## src/rtl/conv_window_sequencer.sv

```systemverilog
// Walks every valid 3x3 window of an IMG_W x IMG_H image in pixel BRAM, issues the
// nine reads per window, drives the window shift enable and hands windows to conv.
module conv_window_sequencer #(
    parameter int IMG_W   = 8,
    parameter int IMG_H   = 8,
    parameter int ADDR_W  = 6,
    parameter int OADDR_W = 6
) (
    input  logic               clk,
    input  logic               rst_n,
    input  logic               start,
    output logic               busy,
    output logic               done,
    output logic               bram_en,
    output logic [ADDR_W-1:0]  bram_addr,
    output logic               shift_en,
    output logic               win_valid,
    input  logic               win_ready,
    output logic [OADDR_W-1:0] out_addr
);

    localparam int ROW_W = $clog2(IMG_H);
    localparam int COL_W = $clog2(IMG_W);
    localparam logic [ROW_W-1:0] ROW_LAST = ROW_W'(IMG_H - 3);
    localparam logic [COL_W-1:0] COL_LAST = COL_W'(IMG_W - 3);
    localparam logic [3:0]       K_LAST   = 4'd8;

    typedef enum logic [2:0] {
        S_IDLE,
        S_FETCH,
        S_DRAIN,
        S_WAIT,
        S_ADVANCE,
        S_DONE
    } state_e;

    state_e           state_q, state_d;
    logic [ROW_W-1:0] row_q, row_d;
    logic [COL_W-1:0] col_q, col_d;
    logic [3:0]       k_q, k_d;
    logic             shift_en_q, shift_en_d;

    logic             last_col;
    logic             last_row;
    logic [3:0]       k_row;
    logic [3:0]       k_col;
    logic [ADDR_W-1:0] pix_row;
    logic [ADDR_W-1:0] pix_col;
    logic [ADDR_W-1:0] fetch_addr;
    logic [OADDR_W-1:0] win_addr;

    assign last_col = (col_q == COL_LAST);
    assign last_row = (row_q == ROW_LAST);

    // NOTE: all state updates use non-blocking assignments so every flop samples
    // pre-edge values, independent of the order the simulator runs processes.
    always_ff @(posedge clk or negedge rst_n) begin
        if (!rst_n) begin
            state_q    <= S_IDLE;
            row_q      <= '0;
            col_q      <= '0;
            k_q        <= '0;
            shift_en_q <= 1'b0;
        end else begin
            state_q    <= state_d;
            row_q      <= row_d;
            col_q      <= col_d;
            k_q        <= k_d;
            shift_en_q <= shift_en_d;
        end
    end

    // NOTE: every signal gets a default at the top of the block so no path through
    // the case statement can leave it unassigned and infer a latch.
    always_comb begin
        state_d = state_q;
        row_d   = row_q;
        col_d   = col_q;
        k_d     = k_q;
        case (state_q)
            S_IDLE: begin
                if (start) begin
                    state_d = S_FETCH;
                    row_d   = '0;
                    col_d   = '0;
                    k_d     = '0;
                end
            end
            S_FETCH: begin
                if (k_q == K_LAST) begin
                    state_d = S_DRAIN;
                    k_d     = '0;
                end else begin
                    k_d = k_q + 4'd1;
                end
            end
            S_DRAIN: state_d = S_WAIT;
            S_WAIT: begin
                if (win_ready) state_d = S_ADVANCE;
            end
            S_ADVANCE: begin
                k_d = '0;
                if (last_col && last_row) begin
                    state_d = S_DONE;
                    row_d   = '0;
                    col_d   = '0;
                end else begin
                    state_d = S_FETCH;
                    if (last_col) begin
                        col_d = '0;
                        row_d = row_q + 1'b1;
                    end else begin
                        col_d = col_q + 1'b1;
                    end
                end
            end
            S_DONE:  state_d = S_IDLE;
            default: state_d = S_IDLE;
        endcase
    end

    // The byte read in one cycle arrives the next, so the shift enable trails the read.
    assign shift_en_d = (state_q == S_FETCH);
    assign shift_en   = shift_en_q;

    always_comb begin
        k_row      = k_q / 4'd3;
        k_col      = k_q % 4'd3;
        pix_row    = ADDR_W'(row_q) + ADDR_W'(k_row);
        pix_col    = ADDR_W'(col_q) + ADDR_W'(k_col);
        fetch_addr = pix_row * ADDR_W'(IMG_W) + pix_col;
        win_addr   = OADDR_W'(row_q) * OADDR_W'(IMG_W - 2) + OADDR_W'(col_q);

        busy      = (state_q != S_IDLE);
        done      = (state_q == S_DONE);
        bram_en   = (state_q == S_FETCH);
        win_valid = (state_q == S_WAIT);
        bram_addr = bram_en ? fetch_addr : '0;
        out_addr  = win_valid ? win_addr : '0;
    end

endmodule
```

## config.mk

```make
export PLATFORM = asap7
export DESIGN_NAME = conv_window_sequencer
export DESIGN_NICKNAME = d
export VERILOG_FILES = /design/src/rtl/conv_window_sequencer.sv
export SDC_FILE = /design/constraint.sdc
export NUM_CORES = 1
export LEC_CHECK = 0
export BUFFER_PORTS_ARGS = -buffer_cell BUFx2_ASAP7_75t_R
export CORE_ASPECT_RATIO = 0.8
export CORE_MARGIN = 2.5
export CORE_UTILIZATION = 25
export CORNER = WC
export DETAILED_ROUTE_END_ITERATION = 8
export PLACE_DENSITY = 0.42
export SYNTH_ARGS = -nofsm -noshare
export SYNTH_HDL_FRONTEND = slang
export SYNTH_SLANG_ARGS = --single-unit
```

## constraint.sdc

```tcl
# times in ps, capacitances in fF
create_clock -name clk -period 1040 [get_ports clk]
set_input_delay 156 -clock clk [delete_from_list [all_inputs] [get_ports clk]]
set_output_delay 156 -clock clk [all_outputs]
set_load 0.5 [all_outputs]
```

Yosys cells after proc, flatten, opt, wreduce, memory -nomap -nowiden
Cells that the tools add are included.

Word-level logic and storage cells: 53. Flip-flop bits (word level): 14.

Reduce and logical (&&, ||, !) cells: 9. Add/subtract/negate cells: 7. Multiplexer cells: 17. Div/mod/pow operators: 2. Multipliers: 1. Equal/unequal tests: 12.

Operator list (count): $mux W3 (9); $pmux W3 S5 (1); $eq A3 B3 Y1 const B (4); $mux W6 (2); $pmux W3 S2 (2); $pmux W4 S3 (1); $mux W4 (2); $add A3 B1 Y3 const B (2); $add A6 B3 Y6 (1); $add A6 B5 Y6 (1); $eq A3 B2 Y1 const B (2); $reduce_and A3 Y1 (2); $reduce_bool A3 Y1 (2); $add A3 B4 Y5 (1); $mul A3 B2 Y5 const B (1); $add A4 B1 Y4 const B (1); $div A4 B2 Y4 const B (1); $eq A4 B4 Y1 const B (1); $mod A4 B2 Y4 const B (1); $ne A2 B1 Y1 const B (2); $reduce_and A2 Y1 (2); $add A3 B3 Y3 (1); $eq A3 B1 Y1 const B (1); $logic_not A3 Y1 (1); other kinds (4) (4).

Logic depth before layout (Yosys ltp)
Gate-level depths: netlist (run 1).

Depth in word-level cells: 4. Gate-level depth with buffers: 9. Mapped depth without buffers: 8.

Worst setup path after synthesis (run 1)
No wires, ideal clock.

Kind: register to output. From: register k_q[1]. To: output bram_addr[5]. Data arrival time: 512.4 ps. Path buffers: 1. Path slack: 371.6 ps. Cell stages (with the launch flop): 10. Path through: DFFASRHQNx1 -> BUFx6f -> AO21x1 -> AO21x1 -> AO21x1 -> FAx1 -> AND2x2 -> OA31x2 -> AND4x1 -> AO21x1.

Longest elaborated chain between the ends: 4. Elaborated cells on any way between the ends: 6. Classes of those cells: 3 x add/sub; 2 x div; 1 x mux.

RTL lines: start: declaration (line 40) `logic [3:0] k_q, k_d;`; start signal: assignment (line 68) `k_q <= k_d;`; $mod A4 B2 Y4 / $div A4 B2 Y4 (equally long branches) (line 128, 127); $add A3 B4 Y5 / $add A3 B3 Y3 (equally long branches) (line 130, 129); $add A6 B5 Y6 (*) (line 131) `fetch_addr = pix_row * ADDR_W'(IMG_W) + pix_col;`; $mux W6 (*) (line 138) `bram_addr = bram_en ? fetch_addr : '0;`; end: declaration (line 15) `output logic [ADDR_W-1:0] bram_addr,`.

Mark *: on every way between the ends. The rest lies on a longest branch, timed or not.

Worst setup path in the final report (run 1)
From: register k_q[2]. To: output bram_addr[5].

Same word-level chain as after synthesis.

==> results of run 1 <==
[metrics by stage]
step / utilization (%) / cells / power (mW) / area (um^2) / worst slack (ps)
global route: 29.39 / 261 / 0.1217 / 24.68 / 151.8
global placement: 29.13 / 258 / 0.1106 / 24.47 / 264.7
floorplan: - / 190 / 0.09715 / 22.41 / 371.6
finish: 29.39 / 261 / 0.1147 / 24.68 / 184.4
detailed placement: 29.13 / 258 / 0.1103 / 24.47 / 253.3
CTS: 29.39 / 261 / 0.1165 / 24.68 / 176.4
[worst max-delay path: cells and delay by family, from the launching register on]
kind | cells | cell delay, ps
adder cells (fa/ha/maj) | 1 | 103
AND/OR/NAND/NOR | 2 | 82
buffers and inverters | 2 | 102
flip-flops | 1 | 173
AO/OA/AOI/OAI | 4 | 178
[synth_stat cells, types with 2 or more instances]
cell	count	area [um^2]
DFFASRHQNx1	14	5.307
BUFx2	8	0.5832
OA211x2	6	0.6998
OR2x2	2	0.1750
AND3x1	12	1.050
OR5x1	2	0.2333
OR3x1	14	1.225
XNOR2x2	7	1.123
AND4x1	2	0.2041
XOR2x2	3	0.4811
NAND2x1	4	0.3499
AND2x2	11	0.9623
AOI21x1	3	0.3499
OR4x1	2	0.2041
OAI21x1	5	0.5832
OAI22x1	3	0.4374
OA21x2	6	0.6124
INVx1	20	0.8748
FAx1	3	0.6124
AO21x1	18	1.575
OA31x2	3	0.6561
BUFx6f	3	0.4374
NOR2x1	6	0.5249
INVx2	3	0.1750
NAND2x2	2	0.2916
[report_power, final]
group	leakage [nW]	switching, mW	internal [mW]	total [mW]
Sequential	29.3	0.0139	0.0169	0.0309
Clock	2.83	0.00374	0.00232	0.00606
Combinational	247	0.0356	0.0420	0.0778
Total	280	0.0533	0.0612	0.115
[sequential cells by signal (all words and copies together) (netlist names)]
register	flops
row_q	3
state_q	3
k_q	4
col_q	3
shift_en	1
[worst min-delay path by stage]
stage | from | end | cells past startpoint
final | rst_n | col_q[1]$_DFFE_PN0P_ | 1
after global routing | rst_n | col_q[1]$_DFFE_PN0P_ | 1
after CTS | rst_n | col_q[2]$_DFFE_PN0P_ | 1
after detailed placement | col_q[2]$_DFFE_PN0P_ | col_q[2]$_DFFE_PN0P_ | 1
after global placement | col_q[2]$_DFFE_PN0P_ | col_q[2]$_DFFE_PN0P_ | 1
after floorplan | col_q[1]$_DFFE_PN0P_ | col_q[1]$_DFFE_PN0P_ | 2
[area by class of cell]
type,count,share of cell area (%)
inverter,23,4.253
tap,60,7.088
multi-input combinational,126,57.59
timing repair buffer,21,6.202
tie,14,2.481
clock buffer,3,0.8860
sequential,14,21.50
[logic make-up (layout without fill, tap and decap cells)]
family                   count (synthesis)  in the layout  synth area share, %
AND/OR/NAND/NOR                         61             61                26.37
adder cells (fa/ha/maj)                  4              4                3.405
AO/OA/AOI/OAI                           51             51                27.97
XOR/XNOR                                10             10                7.343
buffers and inverters                   36             47                10.41
flip-flops                              14             14                24.30
other                                    1             14               0.2003
[layer usage]
metal,up-vias,part of all wire [%]
M7,-,0
M2,950,48
M5,0,2.1
M3,47,45
M1,638,-
M6,0,0
M4,12,5.2
==> summary.txt, run 1 <==
Run status
  • Run status: complete, no violations

Timing
  • Setup TNS Final: 0 ps
  • Unrepaired setup endpoints after global routing: false
  • Relative max-transition margin: 38.77%
  • Ratio of final minimum period to clock period: 82.27%
  • Final hold vios: 0
  • Maximum clock rate: 1169 MHz
  • Smallest hold slack: 95.19 ps
  • Worst-Margin Slew: 195.9 ps
  • Shortest clock period the worst path allows after layout: 855.6 ps
  • Clock tree skew after final layout: 6.014 ps
  • Max-slew violations: 0
  • Final setup violation count: 0

Finish
  • Count of filler cells inserted in the layout: 419
  • Diode count: 0
  • Leading cell types in the layout, fill and taps excluded: 24 x BUFx2, 20 x INVx1, 18 x AO21x1
  • Layout-stage area growth over the synthesis result: 13.02%
  • Final net count: 210
  • Multi-input logic area: around 14 um^2
  • Storage cell area: 5.307 um^2
  • Share of final-layout standard cells stronger than drive strength 1: between 30 and 40%
  • Most common cell after layout, fill and taps aside: BUFx2

Global route
  • Wire length of the first global-routing pass: 746 um
  • GR Layer Usage M2: 6.971%
  • Maximum number of pins on one net before global-route repair: 16
  • Overflow left after global routing: 0
  • Number of global-route vias before repair: about 1400
  • M3 capacity usage during global routing: 4.893%
  • Total track usage: 2.770%
  • Grt M4 use: 1.069%
  • Most used routing layer in global routing: M2

Drt
  • Vias after detailed routing: 1647
  • Vias per cell: roughly 6.3
  • Wirelength, routed: roughly 480 um
  • Number of nets with antenna violations after detailed routing: 0
  • Average detailed-routed wire length per instance: roughly 1.8 um
  • M4 wire len: 25 um
  • Detailed-routing iteration count for the pre-antenna-repair pass: 2
  • WL M2: 230 um
  • Remaining design rule violation count: 0
  • M3 wirelength from detailed routing: 215 um
  • Violation count after the first detailed-routing iteration: 44

Synth
  • Post-synthesis sequential area ratio: 24.30%
  • Distinct cells, synth: 40
  • Warning count from the yosys run: 1
  • Register bit count reported by yosys: 14
  • Share of flip-flops with an asynchronous set or reset: 100.0%
  • Cell area after synthesis: between 20 and 25 um^2
  • Post-synth top flop: DFFASRHQNx1
  • Post-synthesis cell count: approximately 180
  • Synthesized area per cell: around 0.12 um^2

Floorplanning
  • Number of top-level pins: 21
  • Std-Cell Core Area: about 84 um^2
  • # rows: 30
  • Die area: 206.4 um^2
  • Die W: 15.45 um
  • Die outline height: 13.36 um
  • Starting utilization of the core area: a little over a quarter

Pwr
  • Power per unit of standard cell area: 4648 nW/um^2
  • Leakage power total: 279.5 nW
  • VDD IR max: 0.8151 mV

Worst setup path
  • Setup slack of the worst register-to-register path: around 570 ps
  • Sort of element at the start of the critical path: flop
  • CP max stage cell: DFFASRHQNx1
  • Worst R2R Start: col_q[1]$_DFFE_PN0P_
  • Cell seen most often among critical-path stages: AO21x1
  • Required time of the critical path: 884 ps
  • Startpoint of the worst setup timing path: k_q[2]$_DFFE_PN0P_
  • Number of cell instances on the worst register-to-register path: 6
  • Slowest stage delay, CP: 173 ps
  • Endpoint of the most critical register-to-register path: state_q[2]$_DFFE_PN0P_
  • Worst Setup EP: bram_addr[5]
  • Worst-path fanout max: 14
  • Cell breakdown of the critical path: INVx1 > AO21x1 > AO21x1 > FAx1 > AND2x2 > OA31x2 > AND4x1 > AO21x1 > BUFx2
  • Endpoint type of the worst setup path: output port
  • Data arrival time of the worst path: about 700 ps
  • Worst Setup Path Type: reg -> out

Placed design
  • RD Place Congestion: ~0.54
  • Half-perimeter wire length after detailed placement: approximately 380 um
  • Number of buffers added on ports: 20

CTS
  • Maximum number of buffers from clock root to sink: 2
  • Number of hold-repair buffers added at the cts stage: 0
  • Total clock sinks: 14
  • Number of buffers created by CTS: 3
  • CTS tree: built
  • Resized Gates After CTS: 0
  • Worst skew pair latency: between 60 and 70 ps
  • Clock Root Buffer: BUFx2
  • H-tree levels: 1
  • Number of buffers added for setup after CTS: 0
  • Clock slew at the register clock pins of the worst setup and hold paths: between 30 and 40 ps

Min path
  • Path type of the worst min-delay path: in -> async

Flow run
  • Max-capacitance violation count: 0
Power figures use the tool's default switching activity.
==> run 2: changes to the inputs <==
--- a/config.mk
+++ b/config.mk
@@ -11,7 +11,7 @@
 export CORE_UTILIZATION = 25
 export CORNER = WC
 export DETAILED_ROUTE_END_ITERATION = 8
-export PLACE_DENSITY = 0.42
+export PLACE_DENSITY = 0.43
 export SYNTH_ARGS = -nofsm -noshare
 export SYNTH_HDL_FRONTEND = slang
 export SYNTH_SLANG_ARGS = --single-unit
==> constraint.sdc (replaced) <==
# times in ps, capacitances in fF
create_clock -name clk -period 780 [get_ports clk]
set_input_delay 117 -clock clk [delete_from_list [all_inputs] [get_ports clk]]
set_output_delay 117 -clock clk [all_outputs]
set_load 0.5 [all_outputs]
==> summary.txt, run 2 (same netlist as run 1, synthesis figures left out) <==
Run status
  • Run status: complete, no violations

Finish
  • Leading cell types in the layout, fill and taps excluded: 30 x BUFx2, 20 x INVx1, 18 x AO21x1
  • Final Instance Count excl. Fillers: 268 (+2.7%)
  • Number of flip-flops in the largest register: 4 (unchanged)
  • Most common cell after layout, fill and taps aside: BUFx2
  • Fin util: 30.12% (+0.73 points)
  • Top register by number of flip-flops: k_q
  • Final net count: 216 (+2.9%)
  • Share of final-layout standard cells stronger than drive strength 1: 38.46% (+2.1 points)
  • Diode count: 0 (unchanged)
  • Layout-stage area growth over the synthesis result: 15.82%
  • Summed area of non-filler cells in the final layout: 25.30 um^2 (+2.5%)

Global route
  • Overflow left after global routing: 0 (unchanged)
  • Number of global-route vias before repair: 1507 (+6.9%)
  • Wire length of the first global-routing pass: 760 um (+1.9%)
  • Maximum number of pins on one net before global-route repair: 15 (-1)
  • Total track usage: 2.800% (+0.030 points)

CTS
  • CTS tree: built
  • Clock slew at the register clock pins of the worst setup and hold paths: 39 ps (about the same)
  • Number of hold-repair buffers added at the cts stage: 0 (unchanged)
  • H-tree levels: 1 (unchanged)
  • Worst skew pair latency: 63 ps (about the same)
  • Number of buffers created by CTS: 3 (unchanged)
  • Maximum number of buffers from clock root to sink: 2 (unchanged)
  • Total clock sinks: 14 (unchanged)
  • Clock Root Buffer: BUFx2

Worst setup path
  • Worst-path fanout max: 6 (-8)
  • Data arrival time of the worst path: 611 ps (-88 ps)
  • Endpoint type of the worst setup path: output port
  • Cell breakdown of the critical path: INVx1 > OA31x2 > AO21x1 > FAx1 > AND2x2 > OA31x2 > AND4x1 > AO21x1 > BUFx2
  • Sort of element at the start of the critical path: flop
  • Required time of the critical path: 663 ps (-221 ps)
  • Worst Setup Path Type: reg -> out
  • CP max stage cell: DFFASRHQNx1
  • Slowest stage delay, CP: 124 ps (-49 ps)

Floorplanning
  • Number of top-level pins: 21 (unchanged)
  • Starting utilization of the core area: 26.01% (unchanged)
  • Die area: 206.4 um^2 (unchanged)
  • Std-Cell Core Area: 83.98 um^2 (unchanged)
  • Die outline height: 13.36 um (unchanged)
  • # rows: 30 (unchanged)
  • Die W: 15.45 um (unchanged)

Drt
  • Wirelength, routed: 470 um (-2.3%)
  • Remaining design rule violation count: 0 (unchanged)
  • Violation count after the first detailed-routing iteration: 35 (-20%)
  • M3 wirelength from detailed routing: 209 um (-2.8%)
  • Average detailed-routed wire length per instance: 1.754 um (-4.8%)
  • Vias per cell: 6.119 (-3.0%)
  • Vias after detailed routing: 1640 (-0.43%)
  • WL M2: 221 um (-3.9%)
  • M4 wire len: 26 um (+4.0%)
  • Detailed-routing iteration count for the pre-antenna-repair pass: 2 (unchanged)
  • Number of nets with antenna violations after detailed routing: 0 (unchanged)

Pwr
  • Power per unit of standard cell area: 6322 nW/um^2 (+36%)
  • Leakage power total: 289.8 nW (+3.7%)
  • Total power after layout: 0.1599 mW (+39%)
  • VDD IR max: 1.130 mV (+39%)

Timing
  • Shortest clock period the worst path allows after layout: 728.1 ps
  • Final hold vios: 0 (unchanged)
  • Post-route setup slack: 51.89 ps (-132.5 ps)
  • Worst-Margin Slew: 156.3 ps (-39.64 ps)
  • Smallest hold slack: 54.94 ps (-40.25 ps)
  • Setup TNS Final: 0 ps (unchanged)
  • Final setup violation count: 0 (unchanged)
  • Unrepaired setup endpoints after global routing: false
  • Relative max-transition margin: 51.15% (+12 points)
  • Maximum clock rate: ~1400 MHz
  • Max-slew violations: 0 (unchanged)
  • Ratio of final minimum period to clock period: around 93%
  • Clock tree skew after final layout: 4.585 ps (-1.429 ps)

Placed design
  • Pre-CTS setup slack: 99.14 ps (-154.1 ps)
  • RD Place Congestion: 0.5260 (-2.0%)
  • Number of buffers added on ports: 20 (unchanged)
  • Instance area at placement: 24.76 um^2 (+1.2%)
  • Half-perimeter wire length after detailed placement: 380.3 um (+0.64%)
  • Placed cell count: 262 (+1.6%)

Min path
  • Path type of the worst min-delay path: in -> async

Flow run
  • Max-capacitance violation count: 0 (unchanged)
run 2: cell count changes in the layout (fill, tap and decap cells not counted), sizes merged:
cell and change:
BUF +7
run 2: worst paths after layout:
| path | start | to | slack [ps] | cells past startpoint |
|---|---|---|---|---|
| max | k_q[1]$_DFFE_PN0P_ | bram_addr[5] | 52 | 9 |
| min | rst_n | col_q[2]$_DFFE_PN0P_ | 55 | 1 |
| max reg2reg | col_q[1]$_DFFE_PN0P_ | state_q[2]$_DFFE_PN0P_ | 313 | 6 |
| min reg2reg | col_q[2]$_DFFE_PN0P_ | col_q[2]$_DFFE_PN0P_ | 123 | 1 |
| max in group asynchronous | rst_n | k_q[1]$_DFFE_PN0P_ | 693 | 1 |
| min in group clk | col_q[2]$_DFFE_PN0P_ | col_q[2]$_DFFE_PN0P_ | 123 | 1 |
run 2: area by class of cell:
type,instances,area (um^2)
Fill cell,438,58.68
Multi-Input combinational cell,126,14.22
Sequential cell,14,5.307
Timing Repair Buffer,27,1.968
Tap cell,60,1.750
Inverter,23,1.050
Tie cell,14,0.6124
Clock buffer,4,0.3937
run 2: repair_timing:
action / 4_1_cts / 5_1_grt
setup buffers: 0 / 2
resized for setup: 0 / 0
endpoints found under the setup margin: 0 / 1
run 2: report_power, final:
| part | internal, mW | leakage (nW) | total (mW) | switching [mW] |
|---|---|---|---|---|
| combinational | 0.0585 | 254 | 0.113 | 0.0544 |
| sequential | 0.0225 | 29.3 | 0.0350 | 0.0125 |
| clock | 0.00643 | 6.13 | 0.0118 | 0.00536 |
run 2: metal layers:
metal	GRT usage (%)	share of wire, %	up-vias
M3	5.110	44	60
M5	0.6410	2.8	0
M7	0	0	-
M1	-	-	651
M6	0	0	0
M2	6.680	47	914
M4	1.144	5.5	15
run 2: worst max-delay path: cells and delay by family (launching register included):
family / cells / cell delay, ps
AO/OA/AOI/OAI: 4 / 176
adder cells (fa/ha/maj): 1 / 87
buffers and inverters: 2 / 83
flip-flops: 1 / 124
AND/OR/NAND/NOR: 2 / 77
==> run 3: changes to the inputs <==
--- a/config.mk
+++ b/config.mk
@@ -11,7 +11,7 @@
 export CORE_UTILIZATION = 25
 export CORNER = WC
 export DETAILED_ROUTE_END_ITERATION = 8
-export PLACE_DENSITY = 0.43
+export PLACE_DENSITY = 0.42
 export SYNTH_ARGS = -nofsm -noshare
 export SYNTH_HDL_FRONTEND = slang
 export SYNTH_SLANG_ARGS = --single-unit
==> constraint.sdc (replaced) <==
# times in ps, capacitances in fF
create_clock -name clk -period 800 [get_ports clk]
set_input_delay 120 -clock clk [delete_from_list [all_inputs] [get_ports clk]]
set_output_delay 120 -clock clk [all_outputs]
set_load 0.5 [all_outputs]
==> summary.txt, run 3 (same netlist as run 1, synthesis figures left out) <==
Run status
  • Run status: complete, no violations

Worst setup path
  • Cell family with most CP delay: compound AO/OA/AOI/OAI gates
  • Worst-path fanout max: 11 (+5)
  • Sort of element at the start of the critical path: flop
  • Setup slack of the worst register-to-register path: 335 ps (+22 ps)
  • Slowest stage delay, CP: 157 ps (+32 ps)
  • Data arrival time of the worst path: 630 ps (+19 ps)
  • Endpoint of the most critical register-to-register path: state_q[2]$_DFFE_PN0P_
  • CP max stage cell: DFFASRHQNx1
  • Endpoint type of the worst setup path: output port
  • Startpoint of the worst setup timing path: k_q[3]$_DFFE_PN0P_
  • Worst Setup Path Type: reg -> out
  • Worst R2R Start: col_q[1]$_DFFE_PN0P_
  • Crit path buffers/inverters: 1 (-1)
  • Number of cell instances on the worst register-to-register path: 6 (unchanged)
  • Cell breakdown of the critical path: OR3x1 > OA31x2 > AO21x1 > FAx1 > AND2x2 > OA31x2 > AND4x1 > AO21x1 > BUFx2
  • Required time of the critical path: 680 ps (+17 ps)

Floorplanning
  • Die W: 15.45 um (unchanged)
  • Number of top-level pins: 21 (unchanged)
  • # rows: 30 (unchanged)
  • Die outline height: 13.36 um (unchanged)
  • Die area: 206.4 um^2 (unchanged)
  • Std-Cell Core Area: 83.98 um^2 (unchanged)
  • Starting utilization of the core area: 26.01% (unchanged)

CTS
  • Number of hold-repair buffers added at the cts stage: 0 (unchanged)
  • H-tree levels: 1 (unchanged)
  • Number of buffers created by CTS: 3 (unchanged)
  • Clock Root Buffer: BUFx2
  • Total clock sinks: 14 (unchanged)
  • Clock slew at the register clock pins of the worst setup and hold paths: 41 ps (+2 ps)
  • Worst skew pair latency: 63 ps (about the same)
  • CTS tree: built
  • Resized Gates After CTS: 0 (unchanged)
  • Maximum number of buffers from clock root to sink: 2 (unchanged)
  • Number of buffers added for setup after CTS: 0 (unchanged)

Pwr
  • Switching share of power: 45.37% (+0.22 points)
  • Total power after layout: 0.1554 mW (-2.8%)
  • Power per unit of standard cell area: 6181 nW/um^2 (-2.2%)
  • VDD IR max: 1.019 mV (-9.9%)
  • Leakage power total: 287.0 nW (-0.96%)
  • Part of the power in the clock network: 7.5% (about the same)
  • Share of power burned in registers: 23.7% (+1.8 points)
  • Cell internal power dissipation: 0.08463 mW (-3.2%)
  • Net switching power figure: 0.07053 mW (-2.3%)
  • Share of power burned in combinational logic: 68.8% (-2.0 points)

Placed design
  • Half-perimeter wire length after detailed placement: 382.8 um (+0.66%)
  • Placed cell count: 262 (unchanged)
  • Pre-CTS setup slack: 124.1 ps (+24.91 ps)
  • RD Place Congestion: 0.5119 (-2.7%)
  • Number of buffers added on ports: 20 (unchanged)
  • Instance area at placement: 24.76 um^2 (unchanged)

Timing
  • Setup TNS Final: 0 ps (unchanged)
  • Smallest hold slack: 58.34 ps (+3.404 ps)
  • Relative max-transition margin: 51.84% (+0.68 points)
  • Post-route setup slack: 50.20 ps (-1.693 ps)
  • Unrepaired setup endpoints after global routing: false
  • Clock tree skew after final layout: 4.675 ps (+0.09051 ps)
  • Maximum clock rate: around 1300 MHz
  • Worst-Margin Slew: 154.1 ps (-2.186 ps)
  • Max-slew violations: 0 (unchanged)
  • Shortest clock period the worst path allows after layout: 749.8 ps
  • Final setup violation count: 0 (unchanged)
  • Ratio of final minimum period to clock period: a little over nine tenths
  • Final hold vios: 0 (unchanged)

Finish
  • Top register by number of flip-flops: k_q
  • Most common cell after layout, fill and taps aside: BUFx2
  • Summed area of non-filler cells in the final layout: 25.15 um^2 (-0.58%)
  • Fin util: 29.95% (-0.17 points)
  • Diode count: 0 (unchanged)
  • Count of filler cells inserted in the layout: 437 (-0.23%)
  • Share of final-layout standard cells stronger than drive strength 1: 37.86% (-0.60 points)
  • Leading cell types in the layout, fill and taps excluded: 28 x BUFx2, 20 x INVx1, 18 x AO21x1
  • Final Instance Count excl. Fillers: 266 (-0.75%)
  • Number of flip-flops in the largest register: 4 (unchanged)
  • Final net count: 214 (-0.93%)
  • Layout-stage area growth over the synthesis result: 15.15%

Drt
  • Vias after detailed routing: 1636 (-0.24%)
  • WL M2: 240 um (+8.6%)
  • Number of nets with antenna violations after detailed routing: 0 (unchanged)
  • M3 wirelength from detailed routing: 211 um (+0.96%)
  • Remaining design rule violation count: 0 (unchanged)
  • Detailed-routing iteration count for the pre-antenna-repair pass: 2 (unchanged)
  • Violation count after the first detailed-routing iteration: 29 (-17%)
  • Average detailed-routed wire length per instance: 1.823 um (+4.0%)
  • M4 wire len: 25 um (-3.8%)
  • Wirelength, routed: 485 um (+3.2%)
  • Vias per cell: 6.150 (+0.51%)

Global route
  • Total track usage: 2.843% (+0.043 points)
  • Maximum number of pins on one net before global-route repair: 15 (unchanged)
  • Overflow left after global routing: 0 (unchanged)
  • Wire length of the first global-routing pass: 780 um (+2.6%)
  • Number of global-route vias before repair: 1478 (-1.9%)

Min path
  • Path type of the worst min-delay path: in -> async

Flow run
  • Max-capacitance violation count: 0 (unchanged)
==> run 3: worst max path at each step <==
| stage | slack (ps) | end | cells past startpoint |
|---|---|---|---|
| after floorplan | 168 | bram_addr[5] | 9 |
| after global placement | 128 | bram_addr[5] | 9 |
| after detailed placement | 124 | bram_addr[5] | 9 |
| after CTS | 43 | bram_addr[5] | 9 |
| after global routing | 21 | bram_addr[5] | 9 |
| final | 50 | bram_addr[5] | 9 |
==> run 3: power by group through the flow <==
stage | clock [mW] | combinational, mW | sequential (mW)
after floorplan | 0 | 0.0972 | 0.0290
after global placement | 0 | 0.109 | 0.0376
after detailed placement | 0 | 0.109 | 0.0376
after CTS | 0.0120 | 0.109 | 0.0372
after global routing | 0.0126 | 0.114 | 0.0382
final | 0.0117 | 0.107 | 0.0368
==> run 3: routing by layer <==
layer | share of wire (%) | GRT usage, %
M6 | 0 | 0
M3 | 44 | 5.038
M2 | 49 | 7.190
M7 | 0 | 0
M4 | 5.2 | 1.200
M5 | 1.4 | 0.3302
==> run 3: area by class of cell <==
type                            instances  area [um^2]  area share, %
Multi-Input combinational cell        126        14.22          56.52
Sequential cell                        14        5.307          21.10
Timing Repair Buffer                   25        1.823          7.246
Tap cell                               60        1.750          6.957
Inverter                               23        1.050          4.174
Tie cell                               14       0.6124          2.435
Clock buffer                            4       0.3937          1.565
